**src/rtl/mem_port_arbiter_if.sv**
```systemverilog
// mem_port_arbiter_if: requester and memory-side signals of the shared
// memory port; master is the arbiter view, slave the surrounding system.
interface mem_port_arbiter_if #(
  parameter int ADDR_W = 32,
  parameter int DATA_W = 32
);
  logic              if_req_i;
  logic [ADDR_W-1:0] if_addr_i;
  logic              if_ack_o;
  logic [DATA_W-1:0] if_rdata_o;
  logic              if_stall_o;

  logic              dm_req_i;
  logic              dm_we_i;
  logic [ADDR_W-1:0] dm_addr_i;
  logic [DATA_W-1:0] dm_wdata_i;
  logic              dm_ack_o;
  logic [DATA_W-1:0] dm_rdata_o;
  logic              dm_stall_o;

  logic              mem_req_o;
  logic              mem_we_o;
  logic [ADDR_W-1:0] mem_addr_o;
  logic [DATA_W-1:0] mem_wdata_o;
  logic              mem_ack_i;
  logic [DATA_W-1:0] mem_rdata_i;

  modport master (
    input  if_req_i, if_addr_i,
    output if_ack_o, if_rdata_o, if_stall_o,
    input  dm_req_i, dm_we_i, dm_addr_i, dm_wdata_i,
    output dm_ack_o, dm_rdata_o, dm_stall_o,
    output mem_req_o, mem_we_o, mem_addr_o, mem_wdata_o,
    input  mem_ack_i, mem_rdata_i
  );

  modport slave (
    output if_req_i, if_addr_i,
    input  if_ack_o, if_rdata_o, if_stall_o,
    output dm_req_i, dm_we_i, dm_addr_i, dm_wdata_i,
    input  dm_ack_o, dm_rdata_o, dm_stall_o,
    input  mem_req_o, mem_we_o, mem_addr_o, mem_wdata_o,
    output mem_ack_i, mem_rdata_i
  );
endinterface

```
**src/rtl/mem_port_arbiter.sv**
```systemverilog
// mem_port_arbiter: serialises IF and MEM-stage accesses onto one memory.
// Define MEM_ARB_FAIRNESS_EN to bound IF starvation by STARVE_LIMIT.
module mem_port_arbiter #(
  parameter int ADDR_W       = 32,
  parameter int DATA_W       = 32,
  parameter int STARVE_LIMIT = 4
) (
  input  logic               clk_i,
  input  logic               rst_i,
  mem_port_arbiter_if.master bus
);

  typedef enum logic [1:0] {
    IDLE = 2'd0,
    BUSY = 2'd1,
    RESP = 2'd2
  } state_t;

  typedef enum logic {
    OWN_IF = 1'b0,
    OWN_DM = 1'b1
  } owner_t;

  if (STARVE_LIMIT < 1 || STARVE_LIMIT > 15) begin : g_limit_chk
    $error("STARVE_LIMIT must be within 1..15");
  end

  state_t            state_q, state_d;
  owner_t            owner_q, owner_d;
  logic              cmd_we_q, cmd_we_d;
  logic [ADDR_W-1:0] cmd_addr_q, cmd_addr_d;
  logic [DATA_W-1:0] cmd_wdata_q, cmd_wdata_d;
  logic [DATA_W-1:0] if_rdata_q;
  logic [DATA_W-1:0] dm_rdata_q;

  logic idle;
  logic starved;
  logic grant_dm;
  logic grant_if;
  logic capture;

  assign idle     = (state_q == IDLE);
  assign grant_dm = idle & bus.dm_req_i
                  & ~(bus.if_req_i & starved);
  assign grant_if = idle & bus.if_req_i & ~grant_dm;
  assign capture  = (state_q == BUSY) & bus.mem_ack_i;

`ifdef MEM_ARB_FAIRNESS_EN
  localparam logic [3:0] LIMIT = 4'(STARVE_LIMIT);

  logic [3:0] starve_q, starve_d;

  assign starved = (starve_q == LIMIT);

  // Counts DM wins over a waiting IF; any idle cycle without IF resets it.
  always_comb begin
    starve_d = starve_q;
    if (idle) begin
      if (grant_if || !bus.if_req_i) begin
        starve_d = '0;
      end else if (grant_dm) begin
        starve_d = starve_q + 4'd1;
      end
    end
  end

  always_ff @(posedge clk_i or posedge rst_i) begin
    if (rst_i) begin
      starve_q <= '0;
    end else begin
      starve_q <= starve_d;
    end
  end
`else
  assign starved = 1'b0;
`endif

  always_comb begin
    state_d     = state_q;
    owner_d     = owner_q;
    cmd_we_d    = cmd_we_q;
    cmd_addr_d  = cmd_addr_q;
    cmd_wdata_d = cmd_wdata_q;
    unique case (state_q)
      IDLE: begin
        if (grant_dm) begin
          state_d     = BUSY;
          owner_d     = OWN_DM;
          cmd_we_d    = bus.dm_we_i;
          cmd_addr_d  = bus.dm_addr_i;
          cmd_wdata_d = bus.dm_wdata_i;
        end else if (grant_if) begin
          state_d     = BUSY;
          owner_d     = OWN_IF;
          cmd_we_d    = 1'b0;
          cmd_addr_d  = bus.if_addr_i;
          cmd_wdata_d = '0;
        end
      end
      BUSY: begin
        if (bus.mem_ack_i) begin
          state_d = RESP;
        end
      end
      RESP: begin
        state_d = IDLE;
      end
      default: begin
        state_d = IDLE;
      end
    endcase
  end

  always_ff @(posedge clk_i or posedge rst_i) begin
    if (rst_i) begin
      state_q     <= IDLE;
      owner_q     <= OWN_IF;
      cmd_we_q    <= 1'b0;
      cmd_addr_q  <= '0;
      cmd_wdata_q <= '0;
    end else begin
      state_q     <= state_d;
      owner_q     <= owner_d;
      cmd_we_q    <= cmd_we_d;
      cmd_addr_q  <= cmd_addr_d;
      cmd_wdata_q <= cmd_wdata_d;
    end
  end

  // Write completions also refresh the owner's data register.
  always_ff @(posedge clk_i or posedge rst_i) begin
    if (rst_i) begin
      if_rdata_q <= '0;
      dm_rdata_q <= '0;
    end else if (capture) begin
      if (owner_q == OWN_DM) begin
        dm_rdata_q <= bus.mem_rdata_i;
      end else begin
        if_rdata_q <= bus.mem_rdata_i;
      end
    end
  end

  assign bus.mem_req_o   = (state_q == BUSY);
  assign bus.mem_we_o    = (state_q == BUSY) & cmd_we_q;
  assign bus.mem_addr_o  = cmd_addr_q;
  assign bus.mem_wdata_o = cmd_wdata_q;

  assign bus.if_ack_o    = (state_q == RESP) & (owner_q == OWN_IF);
  assign bus.dm_ack_o    = (state_q == RESP) & (owner_q == OWN_DM);
  assign bus.if_rdata_o  = if_rdata_q;
  assign bus.dm_rdata_o  = dm_rdata_q;
  assign bus.if_stall_o  = bus.if_req_i & ~bus.if_ack_o;
  assign bus.dm_stall_o  = bus.dm_req_i & ~bus.dm_ack_o;

endmodule

```
**src/flat_wrapper.sv**
```systemverilog
// flat-port wrapper written by rule: the top's interface ports become plain ports
module mem_port_arbiter_flat 
#(
  parameter int ADDR_W       = 32,
  parameter int DATA_W       = 32,
  parameter int STARVE_LIMIT = 4
)
  (clk_i, rst_i, bus_if_req_i, bus_if_addr_i, bus_if_ack_o, bus_if_rdata_o, bus_if_stall_o, bus_dm_req_i, bus_dm_we_i, bus_dm_addr_i, bus_dm_wdata_i, bus_dm_ack_o, bus_dm_rdata_o, bus_dm_stall_o, bus_mem_req_o, bus_mem_we_o, bus_mem_addr_o, bus_mem_wdata_o, bus_mem_ack_i, bus_mem_rdata_i);
  mem_port_arbiter_if #(.ADDR_W(ADDR_W), .DATA_W(DATA_W)) bus_i ();
  input  logic clk_i;
  input  logic rst_i;
  input wire logic [$bits(bus_i.if_req_i)-1:0] bus_if_req_i;
  input wire logic [$bits(bus_i.if_addr_i)-1:0] bus_if_addr_i;
  output wire logic [$bits(bus_i.if_ack_o)-1:0] bus_if_ack_o;
  output wire logic [$bits(bus_i.if_rdata_o)-1:0] bus_if_rdata_o;
  output wire logic [$bits(bus_i.if_stall_o)-1:0] bus_if_stall_o;
  input wire logic [$bits(bus_i.dm_req_i)-1:0] bus_dm_req_i;
  input wire logic [$bits(bus_i.dm_we_i)-1:0] bus_dm_we_i;
  input wire logic [$bits(bus_i.dm_addr_i)-1:0] bus_dm_addr_i;
  input wire logic [$bits(bus_i.dm_wdata_i)-1:0] bus_dm_wdata_i;
  output wire logic [$bits(bus_i.dm_ack_o)-1:0] bus_dm_ack_o;
  output wire logic [$bits(bus_i.dm_rdata_o)-1:0] bus_dm_rdata_o;
  output wire logic [$bits(bus_i.dm_stall_o)-1:0] bus_dm_stall_o;
  output wire logic [$bits(bus_i.mem_req_o)-1:0] bus_mem_req_o;
  output wire logic [$bits(bus_i.mem_we_o)-1:0] bus_mem_we_o;
  output wire logic [$bits(bus_i.mem_addr_o)-1:0] bus_mem_addr_o;
  output wire logic [$bits(bus_i.mem_wdata_o)-1:0] bus_mem_wdata_o;
  input wire logic [$bits(bus_i.mem_ack_i)-1:0] bus_mem_ack_i;
  input wire logic [$bits(bus_i.mem_rdata_i)-1:0] bus_mem_rdata_i;
  assign bus_i.if_req_i = bus_if_req_i;
  assign bus_i.if_addr_i = bus_if_addr_i;
  assign bus_if_ack_o = bus_i.if_ack_o;
  assign bus_if_rdata_o = bus_i.if_rdata_o;
  assign bus_if_stall_o = bus_i.if_stall_o;
  assign bus_i.dm_req_i = bus_dm_req_i;
  assign bus_i.dm_we_i = bus_dm_we_i;
  assign bus_i.dm_addr_i = bus_dm_addr_i;
  assign bus_i.dm_wdata_i = bus_dm_wdata_i;
  assign bus_dm_ack_o = bus_i.dm_ack_o;
  assign bus_dm_rdata_o = bus_i.dm_rdata_o;
  assign bus_dm_stall_o = bus_i.dm_stall_o;
  assign bus_mem_req_o = bus_i.mem_req_o;
  assign bus_mem_we_o = bus_i.mem_we_o;
  assign bus_mem_addr_o = bus_i.mem_addr_o;
  assign bus_mem_wdata_o = bus_i.mem_wdata_o;
  assign bus_i.mem_ack_i = bus_mem_ack_i;
  assign bus_i.mem_rdata_i = bus_mem_rdata_i;
  mem_port_arbiter #(.ADDR_W(ADDR_W), .DATA_W(DATA_W), .STARVE_LIMIT(STARVE_LIMIT)) u_core (.clk_i(clk_i), .rst_i(rst_i), .bus(bus_i));
endmodule
```
**config.mk**
```make
export PLATFORM = asap7
export DESIGN_NAME = mem_port_arbiter_flat
export DESIGN_NICKNAME = d
export VERILOG_FILES = /design/src/rtl/mem_port_arbiter_if.sv /design/src/rtl/mem_port_arbiter.sv /design/src/flat_wrapper.sv
export SDC_FILE = /design/constraint.sdc
export NUM_CORES = 1
export LEC_CHECK = 0
export ABC_CLOCK_PERIOD_IN_PS = 710
export BUFFER_PORTS_ARGS = -buffer_cell BUFx2_ASAP7_75t_R
export CAP_MARGIN = 20
export CORE_MARGIN = 2
export CORE_UTILIZATION = 55
export CORNER = TC
export CTS_BUF_LIST = BUFx8_ASAP7_75t_R
export DETAILED_ROUTE_END_ITERATION = 7
export PLACE_DENSITY = 0.87
export REMOVE_ABC_BUFFERS = 1
export SYNTH_ARGS = -nofsm -noshare
export SYNTH_HDL_FRONTEND = slang
export SYNTH_SLANG_ARGS = --single-unit
```
**constraint.sdc**
```tcl
# times in ps, capacitances in fF
create_clock -name clk_i -period 710 [get_ports clk_i]
set_input_delay 106.5 -clock clk_i [delete_from_list [all_inputs] [get_ports clk_i]]
set_output_delay 106.5 -clock clk_i [all_outputs]
set_load 5 [all_outputs]
```
==> results of run 1 <==
-- worst paths after layout --
kind                                           start                   endpoint  slack (ps)  cells after the start
min                        u_core.bus.mem_addr_o[27]  u_core.bus.mem_addr_o[27]          56                      1
max                                u_core.state_q[1]             bus_dm_stall_o         218                      5
max in group asynchronous                      rst_i   u_core.bus.mem_addr_o[7]         477                      3
max reg2reg                        u_core.state_q[1]   u_core.bus.if_rdata_o[2]         310                      5
min reg2reg                u_core.bus.mem_addr_o[27]  u_core.bus.mem_addr_o[27]          56                      1
min in group asynchronous                      rst_i   u_core.bus.dm_rdata_o[0]          70                      2
-- cell usage after synthesis (all sizes together) --
library cell / number / area share [%]
AND2: 3 / 0.34
AND3: 4 / 0.37
AND4: 1 / 0.12
AND5: 32 / 3.9
AO21: 2 / 0.18
AO32: 34 / 4.2
AOI21: 32 / 3.9
AOI22: 31 / 4.8
BUF: 58 / 5.7
DFFASRHQN: 132 / 53
INV: 200 / 9.2
NAND2: 33 / 3.0
NAND3: 1 / 0.17
NOR2: 2 / 0.18
OA21: 63 / 6.8
OA211: 1 / 0.12
OAI21: 2 / 0.25
OR4: 1 / 0.11
OR5: 32 / 3.9
TIEHI: 1 / 0.046
-- critical path: stages, from the launching register on --
cell         delay (ps)
DFFASRHQNx1         102
BUFx3                58
INVx2                61
AND3x1               45
NOR2x1               12
BUFx2                30
-- final cells by class --
class / instances / area (µm²)
well taps: 96 / 2.799
multi-input cells: 274 / 30.75
clock inverters: 13 / 1.006
clock buffers: 19 / 3.324
repair buffers: 274 / 20.19
flip-flops and latches: 132 / 50.04
inverters: 200 / 8.806
fillers: 851 / 46.67
tie cells: 132 / 5.774
-- where the power goes --
part	internal, mW	total [mW]	switching (mW)
logic	0.243	0.687	0.443
clock network	0.0974	0.185	0.0876
registers	0.383	0.442	0.0590
total	0.723	1.31	0.590
-- metrics by stage --
stage | setup WS, ps | instance area (µm²) | instances | util [%]
after floorplan | 213.8 | 95.34 | 738 | -
after global placement | 278.2 | 118.4 | 1108 | 69.89
after detailed placement | 276.4 | 118.4 | 1108 | 69.89
after global routing | 206.2 | 122.7 | 1140 | 72.44
final | 218.1 | 122.7 | 1140 | 72.44
after CTS | 223.2 | 122.7 | 1140 | 72.44
-- routing by layer --
metal | GRT usage (%) | part of all wire [%]
M5 | 3.562 | 5.4
M7 | 0 | 0
M6 | 0 | 0
M3 | 16.91 | 42
M4 | 8.992 | 21
M2 | 20.90 | 32
-- sequential cells by signal, indices dropped and copies added, names as in the netlist --
register                flops
u_core.state_q              2
u_core.bus.dm_rdata_o      32
u_core.bus.if_rdata_o      32
u_core.bus.mem_addr_o      32
u_core.bus.mem_wdata_o     32
u_core.cmd_we_q             1
u_core.owner_q              1
-- cells by family (layout without fill, tap and decap cells) --
family	after synthesis	after routing	synth area share, %
AOI/OAI and AO/OA	165	165	20.18
buffers and inverters	258	506	14.90
DFF	132	132	52.68
other	1	132	0.04605
and+or+nand+nor	109	109	12.19
==> summary.txt, run 1 <==
Critical path
  – CP endpoint kind: primary output
  – Crit path required time: between 600 and 700 ps
  – CP Data Arrival Time: between 300 and 400 ps
  – Setup CP Type: register to primary output
  – Setup crit start kind: register
  – CP max FO: 35

Clock network
  – Clock buffer depth: 2
  – CTS tree: built
  – H-tree depth: 4
  – Post-CTS Repair Setup Buffers: 0
  – Clk sink count: 132
  – Root Driver: BUFx8
  – Worst-path clk slew: ~16 ps
  – Num CTS Buffers: 17
  – Worst-skew pair later-pin latency: between 60 and 70 ps
  – Hold_buf cts: 0
  – Post-CTS sizing: 0

Power and ir drop
  – Leak Pwr: 78.51 nW
  – Worst vdd ir: ~3 mV
  – Cell Pwr Density: 10710 mW/mm²
  – Tot Pwr: about 1.3 mW

Layout
  – ANT cells: 0
  – Nets: between 1000 and 1500
  – Commonest non-fill, non-tap cell in the layout: BUFx2
  – Fraction of layout instances using a drive strength above 1: a little over a third
  – Area Growth Syn to Fin: 29.16%
  – Most frequent cells in the layout: BUFx2 (267), INVx1 (197), DFFASRHQNx1 (132), TIEHIx1 (132), OA21x2 (63)

Placed design
  – Final HPWL DP: between 1.5 and 2 mm
  – IO buf count: 267
  – RePlAce Congestion: about 0.57

Drt
  – Via density: around 6.7
  – Vias: 7676
  – M3 wire length: roughly 1.0 mm
  – DR pass1 iterations: 4
  – M4 WL: ~520 µm
  – Routed wire length: roughly 2.5 mm
  – WL/cell: around 2.2 µm
  – Initial DRC count: approximately 210
  – # DRC: 0
  – WL M2: 811 µm
  – Routed Antenna Nets: 0

Die
  – Die H: between 15 and 20 µm
  – Die ar.: a little under 300 µm²
  – I/O Pins: between 200 and 300
  – Core Footprint: approximately 170 µm²
  – Rows: between 40 and 50
  – Die Width: 17.14 µm
  – Starting Density: a little under three fifths

Global route
  – GRT Total Usage: 10.07%
  – Number of global-route vias before repair: about 7000
  – First-pass GRT wire length: 3.827 mm
  – Pin count of the biggest net entering global routing: 75
  – Grt total ovfl: 0

STA
  – Actual slew at the worst max-slew pin: 295.7 ps
  – Worst Skew: between 3 and 4 ps
  – Endpoints failing setup: 0
  – Worst hold slack: 55.92 ps
  – Hold violation count in the final report: 0
  – Post-layout minimum cycle time: between 400 and 500 ps
  – Period Utilization, post-route: slightly below 70%
  – Max Slew Vio Count: 0
  – Fmax: 2.033 GHz
  – Setup TNS Final: 0 ps
  – RSZ-0062 raised after global routing: no
  – Max-Slew Margin vs Limit: 7.595%

Synth
  – Post-synth cell types: 26
  – Syn Area/Cell: ~0.14 µm²
  – Synth warn: 1
  – Synth Register Bits: between 100 and 150
  – Seq/Total Area, Yosys: 52.68%
  – Mapped Area: around 95 µm²
  – Syn Inst Count: between 600 and 700

Min path
  – Hold crit path type: register to register

Outcome
  – Status: complete, no violations

Flow run
  – Max cap viols: 0
Power figures use the tool's default switching activity.
==> inputs of run 2 (changes only) <==
--- a/config.mk
+++ b/config.mk
@@ -5,15 +5,16 @@
 export SDC_FILE = /design/constraint.sdc
 export NUM_CORES = 1
 export LEC_CHECK = 0
-export ABC_CLOCK_PERIOD_IN_PS = 710
+export ABC_AREA = 1
+export ABC_CLOCK_PERIOD_IN_PS = 480
 export BUFFER_PORTS_ARGS = -buffer_cell BUFx2_ASAP7_75t_R
 export CAP_MARGIN = 20
 export CORE_MARGIN = 2
-export CORE_UTILIZATION = 55
+export CORE_UTILIZATION = 54
 export CORNER = TC
 export CTS_BUF_LIST = BUFx8_ASAP7_75t_R
 export DETAILED_ROUTE_END_ITERATION = 7
-export PLACE_DENSITY = 0.87
+export PLACE_DENSITY = 0.84
 export REMOVE_ABC_BUFFERS = 1
 export SYNTH_ARGS = -nofsm -noshare
 export SYNTH_HDL_FRONTEND = slang
==> constraint.sdc (replaced) <==
# times in ps, capacitances in fF
create_clock -name clk_i -period 480 [get_ports clk_i]
set_input_delay 72 -clock clk_i [delete_from_list [all_inputs] [get_ports clk_i]]
set_output_delay 72 -clock clk_i [all_outputs]
set_load 5 [all_outputs]
==> run 2 against run 1 <==
Against the previous run:
- highest routed layer unchanged
- largest cell class unchanged
- total power up 67%
- cell count up 6.9%
- sequential share of layout area down 4.9 points
- via count up 2.1%
- first-iteration DRC count down 45%
- count of clock-buffer cells in the layout unchanged
- die area up 14%
==> summary.txt, run 2 <==
Outcome
  – Status: complete, no violations

STA
  – Endpoints failing setup: 0
  – Fmax: between 2 and 3 GHz
  – Hold violation count in the final report: 0
  – Worst Skew: around 3.8 ps
  – Max Slew Vio Count: 0
  – Max-Slew Margin vs Limit: between 10% and 20%
  – Period Utilization, post-route: roughly 73%
  – Actual slew at the worst max-slew pin: 275.9 ps
  – RSZ-0062 raised after global routing: no
  – Post-layout minimum cycle time: 351.8 ps

Synth
  – Top cells by area, synth: DFFASRHQNx1 (45%), NOR3x1 (9.0%), NOR2x2 (7.9%), AOI21x1 (6.8%), INVx1 (6.7%)
  – Largest area contributor in the netlist: DFFASRHQNx1
  – Synth async-reset ratio: 100.0%
  – Syn Inst Count: 729
  – Synth warn: 1
  – Most common cell in the synthesized netlist: INVx1
  – Synth cell count leaders: INVx1 (170), DFFASRHQNx1 (132), AOI21x1 (65), OAI21x1 (63), NOR3x1 (62)
  – Synth Register Bits: about 130
  – Synth top area share: a little under half
  – Primary FF master, synth: DFFASRHQNx1
  – Post-synth cell types: 26
  – Mapped Area: roughly 110 µm²
  – Syn Area/Cell: approximately 0.15 µm²
  – Seq/Total Area, Yosys: about 45%

Layout
  – Fillers: ~1000
  – Area Growth Syn to Fin: 25.56%
  – FF/Latch Area: around 50 µm²
  – Commonest non-fill, non-tap cell in the layout: BUFx2
  – Most frequent cells in the layout: BUFx2 (267), INVx1 (167), DFFASRHQNx1 (132), TIEHIx1 (132), AOI21x1 (65)
  – Nets: 1236
  – ANT cells: 0
  – Layout Cells excl Fill: between 1000 and 1500
  – Multi-input combinational cell area: 47.49 µm²
  – Post-layout util: a little over two thirds
  – Fraction of layout instances using a drive strength above 1: about a third

Global route
  – Grt total ovfl: 0
  – Pin count of the biggest net entering global routing: 69
  – Number of global-route vias before repair: between 7000 and 8000
  – GRT Total Usage: roughly a tenth
  – First-pass GRT wire length: between 4 and 5 mm

Power and ir drop
  – Cell Pwr Density: approximately 16000 mW/mm²
  – Tot Pwr: between 2 and 2.5 mW
  – Leak Pwr: between 80 and 90 nW
  – Worst vdd ir: about 5 mV

Placed design
  – Final HPWL DP: 2.002 mm
  – Cell count after placement: roughly 1200
  – IO buf count: between 200 and 300
  – RePlAce Congestion: approximately 0.55

Clock network
  – Worst-path clk slew: 16 ps
  – H-tree depth: 4
  – CTS tree: built
  – Post-CTS sizing: 0
  – Hold_buf cts: 0
  – Root Driver: BUFx8
  – Worst-skew pair later-pin latency: a little over 60 ps
  – Clock buffer depth: 2
  – Post-CTS Repair Setup Buffers: 0
  – Clk sink count: about 130
  – Num CTS Buffers: 17

Die
  – Die ar.: roughly 340 µm²
  – Rows: 52
  – I/O Pins: ~270
  – Starting Density: about 55%
  – Die H: 18.33 µm
  – Core Footprint: approximately 200 µm²
  – Die Width: between 15 and 20 µm

Critical path
  – Crit-path slowest cell: DFFASRHQNx1
  – Max incr delay on CP: 106 ps
  – CP max FO: 7
  – Critical path's most frequent cell: NOR2x1
  – Setup crit start kind: register
  – Worst path cell trace: NAND2x1 > NOR2x1 > NOR2x1 > BUFx2
  – CP endpoint kind: primary output
  – CP Data Arrival Time: roughly 280 ps
  – Crit path required time: around 410 ps
  – Setup CP Type: register to primary output

Drt
  – DR pass1 iterations: 4
  – WL/cell: 2.166 µm
  – # DRC: 0
  – Routed Antenna Nets: 0
  – Routed wire length: ~2.6 mm
  – Via density: roughly 6.4
  – Initial DRC count: roughly 120
  – Vias: 7838

Min path
  – Hold crit path type: input port to register

Flow run
  – Max cap viols: 0
==> run 2: path summary, 6_finish.rpt <==
path | startpoint | end | slack (ps) | cells past startpoint
worst max-delay path | u_core.state_q[0] | bus_dm_stall_o | 128 | 4
worst min register to register | u_core.bus.mem_wdata_o[6] | u_core.bus.mem_wdata_o[6] | 55 | 1
min in group asynchronous | rst_i | u_core.bus.mem_wdata_o[18] | 32 | 2
max in group asynchronous | rst_i | u_core.bus.mem_addr_o[22] | 324 | 3
worst max register to register | u_core.state_q[1] | u_core.bus.dm_rdata_o[20] | 138 | 4
worst min-delay path | bus_dm_wdata_i[20] | u_core.bus.mem_wdata_o[20] | 28 | 3
==> run 2: area by class of cell <==
class                   instances  area share [%]
multi-input cells             371           34.10
inverters                     172           5.528
tie cells                     132           4.146
well taps                     104           2.178
flip-flops and latches        132           35.93
clock buffers                  19           2.387
repair buffers                276           15.00
clock inverters                13          0.7224
==> run 2: cells by family after synthesis <==
| group | after synthesis | share of synthesized area (%) |
|---|---|---|
| other cells | 1 | 0.03944 |
| simple gates | 178 | 22.49 |
| buf+inv | 225 | 12.03 |
| compound gates | 193 | 20.32 |
| flops | 132 | 45.12 |
==> run 2: per-layer routing <==
metal / vias up / track usage, % / share of wire [%] / wire (µm)
M6: 0 / 0 / 0 / 0
M4: 136 / 6.628 / 17 / 453
M3: 650 / 15.98 / 42 / 1112
M5: 0 / 3.844 / 6.2 / 163
M2: 4176 / 20.90 / 35 / 911
M1: 2876 / - / - / -
M7: - / 0 / 0 / 0
==> run 2: metrics by stage <==
stage          hold WS (ps)  worst slack (ps)  instance area (µm²)  TNS, ps
2_1_floorplan         54.03            -698.3                110.9   -39646
5_1_grt               23.26             110.9                139.3        0
3_3_place_gp          55.10             155.7                134.9        0
6_report              27.94             128.2                139.3        0
4_1_cts               24.98             108.3                139.3        0
3_5_place_dp          55.59             149.4                134.9        0
==> run 2: worst max-delay path: cells and delay by family, from the launching register on <==
kind | cells | cell delay, ps
DFF | 1 | 106
and+or+nand+nor | 3 | 81
buffers and inverters | 1 | 30
==> run 2: power by group <==
part | leakage, nW | switching (mW) | total, mW | internal, mW
Combinational | 54.9 | 0.870 | 1.27 | 0.402
Clock | 5.64 | 0.131 | 0.276 | 0.144
Sequential | 23.5 | 0.0834 | 0.639 | 0.556
Total | 84.0 | 1.08 | 2.19 | 1.10
==> inputs of run 3 (changes only) <==
--- a/config.mk
+++ b/config.mk
@@ -5,12 +5,12 @@
 export SDC_FILE = /design/constraint.sdc
 export NUM_CORES = 1
 export LEC_CHECK = 0
-export ABC_AREA = 1
-export ABC_CLOCK_PERIOD_IN_PS = 480
+export ABC_AREA = 0
+export ABC_CLOCK_PERIOD_IN_PS = 328
 export BUFFER_PORTS_ARGS = -buffer_cell BUFx2_ASAP7_75t_R
 export CAP_MARGIN = 20
 export CORE_MARGIN = 2
-export CORE_UTILIZATION = 54
+export CORE_UTILIZATION = 53
 export CORNER = TC
 export CTS_BUF_LIST = BUFx8_ASAP7_75t_R
 export DETAILED_ROUTE_END_ITERATION = 7
==> constraint.sdc (replaced) <==
# times in ps, capacitances in fF
create_clock -name clk_i -period 328 [get_ports clk_i]
set_input_delay 49.2 -clock clk_i [delete_from_list [all_inputs] [get_ports clk_i]]
set_output_delay 49.2 -clock clk_i [all_outputs]
set_load 5 [all_outputs]
==> run 3 against run 2 <==
Against the previous run:
- via count decreased by 0.64%
- wire length down 2.6%
- sequential share of layout area up 4.3 points
- die area down 10%
- largest cell class unchanged
==> summary.txt, run 3 (same netlist as run 1, synthesis figures left out) <==
Placed design
  – Final HPWL DP: slightly below 2 mm
  – Cell count after placement: about 1100
  – RePlAce Congestion: ~0.57
  – IO buf count: between 200 and 300

Global route
  – First-pass GRT wire length: 3.877 mm
  – Pin count of the biggest net entering global routing: 74
  – GRT Total Usage: about a tenth
  – Number of global-route vias before repair: 7074
  – Grt total ovfl: 0

Layout
  – Layout Cells excl Fill: approximately 1200
  – Fraction of layout instances using a drive strength above 1: a little over a third
  – Nets: between 1000 and 1500
  – Fillers: ~900
  – Area Growth Syn to Fin: 30.81%
  – Commonest non-fill, non-tap cell in the layout: BUFx2
  – Multi-input combinational cell area: between 30 and 40 µm²
  – FF/Latch Area: between 50 and 60 µm²
  – ANT cells: 0
  – Most frequent cells in the layout: BUFx2 (267), INVx1 (201), DFFASRHQNx1 (132), TIEHIx1 (132), OA21x2 (63)

Drt
  – Routed Antenna Nets: 0
  – M4 WL: about 530 µm
  – DR pass1 iterations: 4
  – Via density: around 6.7
  – M3 wire length: between 1 and 1.5 mm
  – Vias: 7788
  – WL M2: just under 800 µm
  – WL/cell: 2.226 µm
  – # DRC: 0
  – Routed wire length: approximately 2.6 mm
  – Initial DRC count: between 150 and 200

STA
  – Max-Slew Margin vs Limit: approximately 55%
  – Hold violation count in the final report: 0
  – Worst Skew: 4.107 ps
  – Max Slew Vio Count: 0
  – Actual slew at the worst max-slew pin: 145.5 ps
  – Period Utilization, post-route: ~93%
  – RSZ-0062 raised after global routing: no
  – Endpoints failing setup: 0
  – Fmax: between 3 and 4 GHz
  – Post-layout minimum cycle time: roughly 300 ps

Critical path
  – Critical path origin: u_core.owner_q
  – Crit path required time: 279 ps
  – Register-to-Register Path Depth: 3
  – CP max FO: 66
  – Max incr delay on CP: just over 60 ps
  – R2R Path End: u_core.bus.dm_rdata_o[15]
  – CP top delay family: buffers and inverters
  – Worst path cell trace: BUFx8 > AND3x1 > NOR2x1 > BUFx2
  – Crit-path slowest cell: DFFASRHQNx1
  – CP endpoint kind: primary output
  – CP Data Arrival Time: about 260 ps
  – Setup CP Type: register to primary output
  – Setup crit start kind: register
  – R2r setup slk: 40 ps
  – Critical path buffers and inverters: 2
  – Crit path to: bus_if_stall_o
  – R2R Path Start: u_core.state_q[1]
  – Worst path depth: 4

Die
  – I/O Pins: around 270
  – Rows: 48
  – Die H: between 15 and 20 µm
  – Die ar.: just over 300 µm²
  – Core Footprint: ~170 µm²
  – Starting Density: a little under three fifths
  – Die Width: 17.39 µm

Clock network
  – CTS tree: built
  – Num CTS Buffers: 17
  – Root Driver: BUFx8
  – Worst-skew pair later-pin latency: between 60 and 70 ps
  – H-tree depth: 4
  – Clock buffer depth: 2
  – Clk sink count: between 100 and 150
  – Worst-path clk slew: 16 ps

Flow run
  – Max cap viols: 0

Min path
  – Hold crit path type: input port to register

Power and ir drop
  – Tot Pwr: 2.872 mW
  – Worst vdd ir: 6.271 mV
  – Cell Pwr Density: roughly 23000 mW/mm²
  – Leak Pwr: 80.70 nW

Outcome
  – Status: complete, no violations
[run 3: cell count changes in the layout (fill, tap and decap cells not counted), moves of 32 or more]
cell / change
OAI22x1: -33
OAI21x1: -61
INVx1: +34
OR5x1: +32
NOR3x1: -62
AOI21x1: -33
OA21x2: +63
NOR2x2: -60
AO32x1: +34
AND5x1: +32
NOR2x1: -42
[run 3: cell type report]
cell class	instances	area share (%)
Multi-Input combinational cell	274	24.75
Tie cell	132	4.647
Timing Repair Buffer	289	17.54
Inverter	200	7.088
Clock buffer	20	2.816
Sequential cell	132	40.27
Clock inverter	12	0.6337
Tap cell	96	2.253
[run 3: how the worst min path moves through the flow]
stage	cells after the start	startpoint	end
2_1_floorplan	1	bus_mem_ack_i	u_core.state_q[0]
3_3_place_gp	1	u_core.bus.mem_addr_o[10]	u_core.bus.mem_addr_o[10]
3_5_place_dp	1	u_core.bus.mem_addr_o[21]	u_core.bus.mem_addr_o[21]
4_1_cts	2	bus_dm_wdata_i[6]	u_core.bus.mem_wdata_o[6]
5_1_grt	2	bus_dm_wdata_i[11]	u_core.bus.mem_wdata_o[11]
6_report	2	bus_dm_wdata_i[18]	u_core.bus.mem_wdata_o[18]
[run 3: metrics by stage]
step                      instance area [µm²]  hold slack (ps)  setup TNS (ps)  utilization, %  setup WS, ps
final                                   124.3            8.171               0           72.17         23.39
after global routing                    124.3            3.131               0           72.17         9.071
after CTS                               123.9            6.986               0           71.95         6.247
after detailed placement                119.6            57.07               0           69.44         25.45
after global placement                  119.6            56.92               0           69.44         29.99
after floorplan                         95.34            45.57          -26649               -        -168.2
[run 3: power breakdown]
group,switching (mW),leakage [nW],internal (mW)
combinational,0.969,51.1,0.551
clock,0.182,5.54,0.217
sequential,0.126,24.1,0.829
[run 3: per-layer routing]
layer  GRT usage (%)  share of wire [%]  vias to the layer above
M1                 -                  -                     2843
M2             19.88                 31                     4032
M3             17.23                 41                      744
M4             8.697                 21                      169
M5             4.827                7.2                        0
M6                 0                  0                        0
M7                 0                  0                        -
[run 3: repair_timing]
item / CTS / global route
endpoints found under the hold margin: 0 / 0
hold buffers: 0 / 0
endpoints found under the setup margin: 1 / 3
pin swaps: 0 / 0
gates resized for setup: 1 / 1
setup buffers: 0 / 4
